File: config.mk
export PLATFORM = asap7
export DESIGN_NAME = board_cell_painter
export DESIGN_NICKNAME = d
export VERILOG_FILES = /design/src/rtl/gobang_pkg.sv /design/src/rtl/rr_arb2.sv /design/src/rtl/board_cell_painter.sv
export SDC_FILE = /design/constraint.sdc
export NUM_CORES = 1
export LEC_CHECK = 0
export ABC_AREA = 1
export BUFFER_PORTS_ARGS = -buffer_cell BUFx2_ASAP7_75t_R
export CELL_PAD_IN_SITES_DETAIL_PLACEMENT = 0
export CELL_PAD_IN_SITES_GLOBAL_PLACEMENT = 1
export CORE_ASPECT_RATIO = 2
export CORE_UTILIZATION = 47
export CORNER = WC
export DETAILED_ROUTE_END_ITERATION = 16
export PLACE_DENSITY_LB_ADDON = 0.15
export SKIP_LAST_GASP = 1
export SLEW_MARGIN = 25
export SYNTH_ARGS = -nofsm -noshare
export SYNTH_HDL_FRONTEND = slang
export SYNTH_HIERARCHICAL = 1
export SYNTH_MINIMUM_KEEP_SIZE = 0
export SYNTH_SLANG_ARGS = --single-unit
File: constraint.sdc
# times in ps, capacitances in fF
create_clock -name pclk -period 2440 [get_ports pclk]
set_input_delay 244 -clock pclk [delete_from_list [all_inputs] [get_ports pclk]]
set_output_delay 244 -clock pclk [all_outputs]
set_load 5 [all_outputs]
File: src/rtl/gobang_pkg.sv
// Shared constants and FSM state type for the gobang board painter.
package gobang_pkg;

  localparam int H_RES = 200;
  localparam int CELL  = 10;
  localparam int GRID  = 15;
  localparam int ORG_X = 25;
  localparam int ORG_Y = 0;

  localparam logic [11:0] BLACK  = 12'h000;
  localparam logic [11:0] WHITE  = 12'hFFF;
  localparam logic [11:0] BOARD  = 12'hC84;
  localparam logic [11:0] CURSOR = 12'hF00;

  typedef enum logic [1:0] {
    IDLE = 2'd0,
    FILL = 2'd1,
    DONE = 2'd2
  } state_t;

endpackage

File: src/rtl/rr_arb2.sv
// Two-way round-robin arbiter; last pointer starts at 1 so requester 0 wins the first tie.
module rr_arb2 (
  input  logic       clk,
  input  logic       rst,
  input  logic       en,
  input  logic [1:0] req,
  output logic [1:0] grant
);

  logic last;

  always_comb begin
    grant = 2'b00;
    if (en) begin
      if (req[0] && (!req[1] || last)) grant = 2'b01;
      else if (req[1])                 grant = 2'b10;
    end
  end

  always_ff @(posedge clk or posedge rst) begin
    if (rst)         last <= 1'b1;
    else if (|grant) last <= grant[1];
  end

endmodule

File: src/rtl/board_cell_painter.sv
// Frame-buffer write scheduler: arbitrates two paint-cell requesters and expands each
// accepted command into CELL*CELL pixel writes in raster order.
module board_cell_painter #(
  parameter int DW    = 15,
  parameter int H_RES = gobang_pkg::H_RES,
  parameter int CELL  = gobang_pkg::CELL,
  parameter int GRID  = gobang_pkg::GRID,
  parameter int ORG_X = gobang_pkg::ORG_X,
  parameter int ORG_Y = gobang_pkg::ORG_Y,
  parameter bit VSYNC = 1'b1
) (
  input  logic                pclk,
  input  logic                rst,
  input  logic                req0_valid,
  output logic                req0_ready,
  input  logic [3:0]          req0_x,
  input  logic [3:0]          req0_y,
  input  logic [11:0]         req0_rgb,
  input  logic                req1_valid,
  output logic                req1_ready,
  input  logic [3:0]          req1_x,
  input  logic [3:0]          req1_y,
  input  logic [11:0]         req1_rgb,
  input  logic                vblank,
  output logic                we,
  output logic [DW-1:0]       waddr,
  output logic [11:0]         wdata,
  output logic                busy,
  output logic                done,
  output logic                err,
  output gobang_pkg::state_t  dbg_state
);
  import gobang_pkg::*;

  // Handshake: reqN_ready is the combinational grant, only ever high in IDLE; a command
  // transfers on a clock edge where reqN_valid && reqN_ready, and the requester holds its
  // fields stable until that edge.

  localparam int CW = (CELL > 1) ? $clog2(CELL) : 1;
  localparam int MAX_ADDR = (ORG_Y + GRID*CELL - 1)*H_RES + ORG_X + GRID*CELL - 1;
  localparam longint ADDR_SPAN = longint'(1) << DW;
  localparam logic [DW-1:0] ROW_STEP = DW'(H_RES - CELL + 1);

  if (longint'(MAX_ADDR) >= ADDR_SPAN) begin : g_addr_check
    $error("board_cell_painter: DW too small for the board footprint");
  end

  state_t          state, state_nx;
  logic [1:0]      grant;
  logic            eligible, accept, bad, last_px, err_q;
  logic [3:0]      sel_x, sel_y;
  logic [11:0]     sel_rgb;
  logic [DW-1:0]   base;
  logic [CW-1:0]   dx, dy;

  assign eligible = (req0_valid | req1_valid) & (!VSYNC | vblank);

  rr_arb2 u_arb (
    .clk   (pclk),
    .rst   (rst),
    .en    ((state == IDLE) & eligible & ~rst),
    .req   ({req1_valid, req0_valid}),
    .grant (grant)
  );

  assign req0_ready = grant[0];
  assign req1_ready = grant[1];
  assign accept     = |grant;

  always_comb begin
    sel_x   = grant[1] ? req1_x   : req0_x;
    sel_y   = grant[1] ? req1_y   : req0_y;
    sel_rgb = grant[1] ? req1_rgb : req0_rgb;
    bad     = (int'(sel_x) >= GRID) || (int'(sel_y) >= GRID);
    // Only place a multiply appears; the fill loop walks the address incrementally.
    base    = DW'((ORG_Y + int'(sel_y)*CELL)*H_RES + ORG_X + int'(sel_x)*CELL);
  end

  assign last_px = (dx == CW'(CELL-1)) && (dy == CW'(CELL-1));

  always_comb begin
    state_nx = state;
    case (state)
      IDLE:    if (accept) state_nx = bad ? DONE : FILL;
      FILL:    if (last_px) state_nx = DONE;
      DONE:    state_nx = IDLE;
      default: state_nx = IDLE;
    endcase
  end

  always_ff @(posedge pclk or posedge rst) begin
    if (rst) state <= IDLE;
    else     state <= state_nx;
  end

  always_ff @(posedge pclk or posedge rst) begin
    if (rst) begin
      we    <= 1'b0;
      waddr <= '0;
      wdata <= '0;
      dx    <= '0;
      dy    <= '0;
      err_q <= 1'b0;
    end else begin
      case (state)
        IDLE: begin
          if (accept) begin
            err_q <= bad;
            wdata <= sel_rgb;
            dx    <= '0;
            dy    <= '0;
            if (!bad) begin
              we    <= 1'b1;
              waddr <= base;
            end
          end
        end
        FILL: begin
          if (last_px) begin
            we <= 1'b0;
          end else if (dx == CW'(CELL-1)) begin
            dx    <= '0;
            dy    <= dy + 1'b1;
            waddr <= waddr + ROW_STEP;
          end else begin
            dx    <= dx + 1'b1;
            waddr <= waddr + 1'b1;
          end
        end
        default: ;
      endcase
    end
  end

  assign busy      = (state != IDLE);
  assign done      = (state == DONE);
  assign err       = done & err_q;
  assign dbg_state = state;

endmodule
; Word-level counts from Yosys, hierarchy flattened
; Cells that the tools add are included.
[op_classes]
add_sub_neg = 6
mul = 3
n_lt_le_gt_ge = 2
n_eq_ne = 9
muxes = 26
n_bitwise = 6
reduce_logical = 15
[op_table]
columns = operator, n
row1 = $mux W15, 4
row2 = $pmux W15 S2, 1
row3 = $mux W4, 7
row4 = $pmux W4 S2, 2
row5 = $add A15 B1 Y15 const B, 1
row6 = $add A15 B5 Y15 const B, 1
row7 = $add A15 B8 Y15, 1
row8 = $add A15 B8 Y15 const B, 1
row9 = $mul A4 B3 Y7 const B, 2
row10 = $mux W12, 1
row11 = $mux W2, 6
row12 = $reduce_and A4 Y1, 3
row13 = $mul A7 B5 Y11 const B, 1
row14 = $ne A2 B2 Y1 const B, 5
row15 = $add A4 B1 Y4 const B, 2
row16 = $eq A4 B4 Y1 const B, 2
row17 = $ge A4 B4 Y1 const B, 2
row18 = $and A1 B1 Y1, 4
row19 = $pmux W2 S2, 1
row20 = $reduce_and A2 Y1, 2
row21 = $reduce_bool A2 Y1, 2
row22 = $mux W1, 3
row23 = $reduce_and A3 Y1, 1
row24 = $eq A2 B1 Y1 const B, 1
row25 = other kinds (9), 11
[totals]
ff_bits = 40
input_bits = 45
output_inout_bits = 35
word_cells = 75

; Longest topological paths before layout
; Gate-level depths: netlist (run 1).
[logic_depth]
ltp_word = 13
depth_mapped = 22
ltp_nobuf = 21

; Modules after synthesis
; Netlist (run 1), hierarchy kept.
[modules_own_cells]
columns = mod, n_inst, cells_per_inst, area_per_inst_um2, seq_area_each_um2
row1 = board_cell_painter, 1, 443, 52.080, 14.784
row2 = rr_arb2, 1, 11, 1.239, 0.379

; Least setup slack after synthesis (run 1)
; Ideal clock, no wire load.
[synth_timing]
path_type = input -> register
startpoint = input rst
endpoint = register waddr[9]
setup_ps = 37.7
arrival_ps = 1324.5
required_ps = 2402.3
path_slack_ps = 1077.8
path_stages = 22
path_buffers = 2
cell_sequence = INVx1 -> OA21x2 -> AND3x1 -> NAND2x1 -> NOR2x1 -> BUFx6f -> NAND2x1 -> OAI21x1 -> XOR2x2 -> XOR2x2 -> OR2x2 -> BUFx2 -> NAND2x1 -> AND2x2 -> FAx1 -> NOR3x1 -> AOI21x1 -> FAx1 -> XNOR2x2 -> AO21x1 -> OA211x2 -> AOI21x1
[synth_between]
elab_chain_cells = 11
elab_cells_between_ends = 20
classes_between = add/sub: 2 / mul: 3 / order compare: 2 / eq/ne: 2 / mux: 6 / bitwise: 2 / reduce/logical: 3
[synth_lines]
columns = element, line_no
row1 = "start, declared", board_cell_painter.sv:13  ; input logic rst,
row2 = $not A1 Y1 (*), board_cell_painter.sv:61  ; .en ((state == IDLE) & eligible & ~rst),
row3 = $and A1 B1 Y1 (*), board_cell_painter.sv:61
row4 = $mux W2 (*), rr_arb2.sv:14  ; if (en) begin
row5 = net req1_ready, board_cell_painter.sv:20  ; output logic req1_ready,
row6 = $mux W4, board_cell_painter.sv:72  ; sel_y = grant[1] ? req1_y : req0_y;
row7 = $mul A4 B3 Y7, board_cell_painter.sv:76  ; base = DW'((ORG_Y + int'(sel_y)*CELL)*H_RES + ORG_X + int'(sel_x)*CELL);
row8 = $mul A7 B5 Y11, board_cell_painter.sv:76
row9 = $add A15 B5 Y15, board_cell_painter.sv:76
row10 = $add A15 B8 Y15, board_cell_painter.sv:76
row11 = $mux W15, board_cell_painter.sv:112  ; if (!bad) begin
row12 = $mux W15, board_cell_painter.sv:107  ; if (accept) begin
row13 = $pmux W15 S2, board_cell_painter.sv:105  ; case (state)
row14 = "end signal, assigned", board_cell_painter.sv:114  ; waddr <= base;
row15 = "end signal, assigned", board_cell_painter.sv:124  ; waddr <= waddr + ROW_STEP;
row16 = "end signal, assigned", board_cell_painter.sv:127  ; waddr <= waddr + 1'b1;
row17 = "end, declared", board_cell_painter.sv:26  ; output logic [DW-1:0] waddr,
; The timed path passes the listed nets; every way through them passes the cells marked *. The select of a mux whose other input is x is not followed.
; A chain may end at the register's enable or synchronous reset.

; Worst setup path after layout (run 1)
[layout_timing]
startpoint = input rst
endpoint = register waddr[9]
[layout_between]
elab_chain_cells = 11
elab_cells_between_ends = 20
classes_between = add/sub: 2 / mul: 3 / order compare: 2 / eq/ne: 2 / mux: 6 / bitwise: 2 / reduce/logical: 3
[layout_lines]
columns = element, line_no
row1 = $not A1 Y1 (*), board_cell_painter.sv:61
row2 = $and A1 B1 Y1 (*), board_cell_painter.sv:61
row3 = $mux W2 (*), rr_arb2.sv:14
row4 = $mux W4, board_cell_painter.sv:72
row5 = $mul A4 B3 Y7, board_cell_painter.sv:76
row6 = $mul A7 B5 Y11, board_cell_painter.sv:76
row7 = $add A15 B5 Y15, board_cell_painter.sv:76
row8 = $add A15 B8 Y15, board_cell_painter.sv:76
row9 = $mux W15, board_cell_painter.sv:112
row10 = $mux W15, board_cell_painter.sv:107
row11 = $pmux W15 S2, board_cell_painter.sv:105
; Every way passes the cells marked *; elsewhere a longest branch is shown, timed or not. The select of a mux whose other input is x is not followed.

==> results of run 1 <==
flip-flops by register name (all words and copies together), names as in the netlist:
| name | count |
|---|---|
| dbg_state | 2 |
| dx | 4 |
| dy | 4 |
| err_q | 1 |
| u_arb/last | 1 |
| waddr | 15 |
| wdata | 12 |
| we | 1 |
stage by stage:
step	util	area, um2	worst slack [ps]	power (uW)	std cells
after global routing	0.577	63.8	1139	127	679
after CTS	0.575	63.6	1191	122	677
final	0.577	63.8	1197	121	679
after global placement	0.567	62.7	1115	112	668
after floorplan	-	55.0	1078	100	492
after detailed placement	0.569	62.9	1101	114	670
cells in the mapped netlist (5+ instances only):
library cell	n	area, um2
DFFASRHQNx1	40	15.2
AND2x2	24	2.10
INVx1	82	3.59
FAx1	5	1.02
XOR2x2	17	2.73
NOR3x1	5	0.802
OAI21x1	23	2.68
AND3x1	11	0.962
BUFx2	13	0.948
NOR2x1	50	4.37
NAND3x1	5	0.802
AO21x1	48	4.20
OA21x2	13	1.33
NAND2x2	6	0.875
AOI21x1	24	2.80
NAND2x1	49	4.29
per-layer routing:
metal	GRT usage	vias to the layer above
M2	0.153	2131
M5	0.0317	0
M6	0	0
M3	0.193	169
M1	-	1606
M4	0.0226	48
M7	0	-
worst max-delay path: stages:
cell,delay [ps]
BUFx2,27
INVx2,47
OA21x2,47
AND3x1,59
NAND2x1,23
NOR2x1,83
BUFx2,117
NAND2x1,39
OAI21x1,33
XOR2x2,57
XOR2x2,57
OR2x2,38
NAND2x1,21
AND2x2,38
FAx1,75
NOR3x1,51
AOI21x1,36
FAx1,36
XNOR2x2,49
AO21x1,32
OA211x2,54
AOI21x1,19
worst paths after layout:
kind	depth (start not counted)	end	start
max reg2reg	20	waddr[9]	dbg_state[1]
max in group asynchronous	3	waddr[4]	rst
min	1	we	we
min in group asynchronous	2	u_arb/last	rst
max	22	waddr[9]	rst
min reg2reg	1	we	we
cells by family after synthesis:
family	Yosys count	share of synthesized area
flip-flops	40	0.284
AO/OA/AOI/OAI	123	0.244
other	2	0.00164
XOR/XNOR	20	0.0602
adder cells (fa/ha/maj)	5	0.0191
AND/OR/NAND/NOR	162	0.291
buffers and inverters	102	0.100
report_power, final:
| group | leakage (uW) | internal (uW) | switching, uW |
|---|---|---|---|
| Sequential | 0.0943 | 26.0 | 6.65 |
| Clock | 0.0104 | 3.18 | 5.07 |
| Combinational | 0.498 | 33.7 | 46.3 |
| Total | 0.603 | 62.8 | 58.0 |
layout make-up:
type	count	share of cell area
timing repair buffer	87	0.102
sequential	40	0.237
multi-input combinational	310	0.512
clock buffer	5	0.00799
clock inverter	2	0.00228
tie	40	0.0274
tap	110	0.0502
inverter	85	0.0601
==> reports/metrics.cfg, run 1 <==
[status]
outcome=finished clean

[worst_hold_path]
hold_path.class=register to register

[clocking]
clk_pin_slew_ps=37
cts.path.max_buffers=2
postCtsHoldBufs=0
cts_made_buffers=5
cts_resized=0
clock_sinks=40
clk_latency_ps=81
cts_root_buf=BUFx4
cts_tree=done
h-tree-depth=2
cts_setup_buffers=0

[drt]
dr_wl_m3_um=590
wire_per_inst_um=1.55
topRoutingLayerUsed=M5
m2_length_um=336
drc=0
ant_nets=0
wl_m4_um=67
drt_first_pass_iters=3
drt_iter0_drc=55
viasPerCell=5.82
vias=3954
wl_mm=1.05

[sta]
final.setup_skew_ps=5.64
timing.hold.ws_ps=82.2
fin_crit_sh=0.509
timing.final.hold_violations=0
setup_viol=0
tightest_slew_ps=215
min_period_ps=1243
fmax_mhz=805
finalSetupTns_ps=0
drv_slew=0
maxSlewHeadroom=0.329
rsz0062_at_grt=false

[global_routing]
grt.total_usage=0.0832
grt_pass1_vias=3936
grt_max_degree=28
grt_pass1_wl_mm=1.75
grt_overflow=0

[synthesis]
yosysWarnings=33
syn_area_um2=53.3
syn_inst=454
synth-seq-area-share=0.284
synth_flop_cell=DFFASRHQNx1
synth.ff_latch_count=40
async_reset_ff_frac=1.00
ys_types=35
avgSynthCellArea_um2=0.117

[critical_path]
required_ps=2491
crit_type=input port to register
rrSetupSlack_ps=1307
cp.arrival_ps=1294
critPathLaunchType=input port
worstPathMaxFanout=17
cp-end-kind=register

[cells_and_area]
final_common_cell=BUFx2
fill_cells=690
diodes=0
final_cell_mix=83 x BUFx2, 81 x INVx1, 50 x NOR2x1, 49 x NAND2x1, 48 x AO21x1
area_growth_pct=19.7
ff_latch_area_um2=15.2
multi_input_area_um2=32.7
fin_nets=619
drive_gt1_frac=0.304

[power_and_ir_drop]
p_leak_uw=0.603
max-vdd-ir-drop_v=0.000417
powerDensity_nw_per_um2=1900

[floorplan]
die_height_um=17.1
die_w_um=9.53
initial_core_util=0.482
rows=55
dieArea_um2=163
pin_count=80
core_area_um2=111

[placed_design]
post-dp-hpwl_um=895
port_buffers=79
gp_congestion=0.555

[run]
maxCapViolCount=0

Note: power is estimated with default switching activity, not from simulation.
==> inputs of run 2 (changes only) <==
ABC_AREA = 0   (was 1)
CORE_UTILIZATION = 40   (was 47)
clock period = 1044 ps   (was 2440 ps; I/O delays follow)
==> run 2 against run 1 <==
Compared with the run above: critical path type is now register to register; critical path depth shrank 5; core utilization down 8.7 points; synthesized cell count shrank 7.7%; combinational power up 80%; clock-buffer cell count grew 3; non-clock buffer count up 1; worst hold slack worse by 67 ps; sequential share of layout area is 0.72 points higher; final cell count is 4.7% lower; clock skew is 0.12 ps higher.
==> reports/metrics.cfg, run 2 <==
[sta]
maxSlewHeadroom=0.324  ; -0.00441
fmax_mhz=1040
fin_crit_sh=0.922
timing.hold.ws_ps=15.1  ; -67.1 ps
tightest_slew_ps=216  ; +1.41 ps
drv_slew=0  ; unchanged
final.setup_skew_ps=5.76  ; +0.123 ps
setup_ws_ps=81.2  ; -1116 ps
min_period_ps=963
finalSetupTns_ps=0  ; unchanged
setup_viol=0  ; unchanged
rsz0062_at_grt=false
timing.final.hold_violations=0  ; unchanged

[power_and_ir_drop]
powerDensity_nw_per_um2=3940  ; +110%
p_leak_uw=0.615  ; +2.0%
max-vdd-ir-drop_v=0.00103  ; +150%

[global_routing]
grt_overflow=0  ; unchanged
grt_max_degree=26  ; -7.1%
grt.total_usage=0.0778  ; -0.00544
grt_pass1_wl_mm=1.81  ; +3.1%
grt_pass1_vias=3798  ; -3.5%

[critical_path]
required_ps=1100  ; -1391 ps
crit_type=register to register
cp-end-kind=register
worstPathMaxFanout=10  ; -7
critPathLaunchType=register
cp.arrival_ps=1019  ; -275 ps

[drt]
ant_nets=0  ; unchanged
wire_per_inst_um=1.74  ; +12%
wl_mm=1.12  ; +6.9%
viasPerCell=6.22  ; +6.8%
drt_iter0_drc=62  ; +13%
vias=4024  ; +1.8%
m2_length_um=421  ; +25%
drt_first_pass_iters=3  ; unchanged
drc=0  ; unchanged
wl_m4_um=76  ; +13%
dr_wl_m3_um=574  ; -2.7%

[synthesis]
synth.ff_latch_count=40  ; unchanged
synthAdderAreaFrac=0.0224  ; +0.00326
synth.area.top_cells=DFFASRHQNx1 29%, AO21x1 9.0%, INVx1 5.8%, AOI21x1 5.4%, XNOR2x2 4.7%
yosysWarnings=33  ; unchanged
synth.most_common_cell=INVx1
synth_simple_gate_area_frac=0.211  ; -0.0797
async_reset_ff_frac=1.00  ; unchanged
synth_comb_area_leader=compound AO/OA/AOI/OAI gates
yosys-top-cells-count=68 x INVx1, 53 x AO21x1, 40 x DFFASRHQNx1
avgSynthCellArea_um2=0.123  ; +4.5%
yosysTopAreaCell=DFFASRHQNx1
synth_compound_area_frac=0.297  ; +0.0535
syn_area_um2=51.4  ; -3.6%
ys_types=42  ; +20%
synth-seq-area-share=0.295  ; +0.0105
synth-xor-area-share=0.0663  ; +0.00619
syn_inst=419  ; -7.7%
yosys.area.top_type_share=0.295  ; +0.0105
synth_flop_cell=DFFASRHQNx1

[floorplan]
rows=59  ; +7.3%
initial_core_util=0.407  ; -0.0752
die_w_um=10.0  ; +5.1%
die_height_um=18.0  ; +5.7%
core_area_um2=126  ; +14%
dieArea_um2=181  ; +11%
pin_count=80  ; unchanged

[placed_design]
gp_congestion=0.543  ; -2.2%
placed_cell_area_um2=60.9  ; -3.2%
post-dp-hpwl_um=896  ; about the same
port_buffers=79  ; unchanged
place_ws_ps=82.7  ; -1019 ps

[clocking]
h-tree-depth=2  ; unchanged
cts.path.max_buffers=2  ; unchanged
cts_made_buffers=5  ; unchanged
cts_root_buf=BUFx4
postCtsHoldBufs=0  ; unchanged
cts_setup_buffers=0  ; unchanged
cts_resized=0  ; unchanged
clk_pin_slew_ps=35  ; -2 ps
clock_sinks=40  ; unchanged
clk_latency_ps=82  ; about the same
cts_tree=done

[cells_and_area]
final_cell_mix=83 x BUFx2, 67 x INVx1, 53 x AO21x1, 40 x DFFASRHQNx1, 40 x TIEHIx1
largest_reg_flops=15  ; unchanged
drive_gt1_frac=0.348  ; +0.0438
regMostFlops=waddr
final_core_util=0.490  ; -0.0868
diodes=0  ; unchanged
stdcell_area_um2=62.0  ; -2.9%
reg.largest.list=waddr (15), wdata (12)
fin_nets=578  ; -6.6%
final_common_cell=BUFx2
area_growth_pct=20.5

[run]
maxCapViolCount=0  ; unchanged

[worst_hold_path]
hold_path.class=input port to asynchronous set/reset pin

[status]
outcome=finished clean

## run 2: changes by cell type in the layout (fill, tap and decap cells not counted), sizes merged, moves of 7 or more
cell	before	now
AO21	48	55
OAI21	23	10
XNOR2	3	17
OA211	4	19
XOR2	17	4
NAND2	55	25
NOR2	52	14
OR3	4	14
INV	87	69
## run 2: cells by family after synthesis
| family | count (synthesis) |
|---|---|
| fa+ha+maj | 6 |
| buf+inv | 93 |
| compound gates | 139 |
| other cells | 2 |
| xor+xnor | 21 |
| simple gates | 118 |
| flops | 40 |
## run 2: final cells by class
cell class / instances / area (um2)
inverter: 69 / 3.09
tie: 40 / 1.75
timing repair buffer: 88 / 6.75
fill: 735 / 64.5
clock buffer: 8 / 1.09
sequential: 40 / 15.2
multi-input combinational: 284 / 30.7
tap: 118 / 3.44
## run 2: through the flow
| step | power [uW] | instances |
|---|---|---|
| floorplan | 191 | 457 |
| global placement | 217 | 634 |
| detailed placement | 218 | 639 |
| CTS | 246 | 647 |
| global route | 255 | 647 |
| finish | 244 | 647 |
## run 2: where the power goes
| part | internal [uW] | switching [uW] |
|---|---|---|
| clock | 15.5 | 11.9 |
| sequential | 56.6 | 14.9 |
| combinational | 61.4 | 83.3 |
## run 2: per-layer routing
| layer | up-vias | share of wire | global-route usage |
|---|---|---|---|
| M4 | 52 | 0.068 | 0.0241 |
| M5 | 0 | 0.045 | 0.0253 |
| M6 | 0 | 0 | 0 |
| M2 | 2221 | 0.37 | 0.169 |
| M1 | 1582 | - | - |
| M7 | - | 0 | 0 |
| M3 | 169 | 0.51 | 0.161 |
## run 2: worst paths after layout
kind / from / to / slack, ps / cells after the start
worst max-delay path: dbg_state[0] / waddr[9] / 81 / 17
worst min-delay path: rst / u_arb/last / 15 / 2
worst max register to register: dbg_state[0] / waddr[9] / 81 / 17
worst min register to register: wdata[5] / wdata[5] / 83 / 1
max in group asynchronous: rst / wdata[2] / 883 / 4
min in group pclk: req0_valid / u_arb/last / 72 / 3
## run 2: worst max-delay path: stages (launching register included)
cell	delay [ps]
DFFASRHQNx1	118
AND2x2	58
AND4x1	61
OA211x2	77
AND2x2	46
AO21x1	56
XNOR2x2	68
XNOR2x2	51
XNOR2x2	59
AND2x2	34
FAx1	43
INVx1	21
OA211x2	63
AOI211x1	31
FAx1	38
XNOR2x2	50
AO21x1	25
AO22x1	35
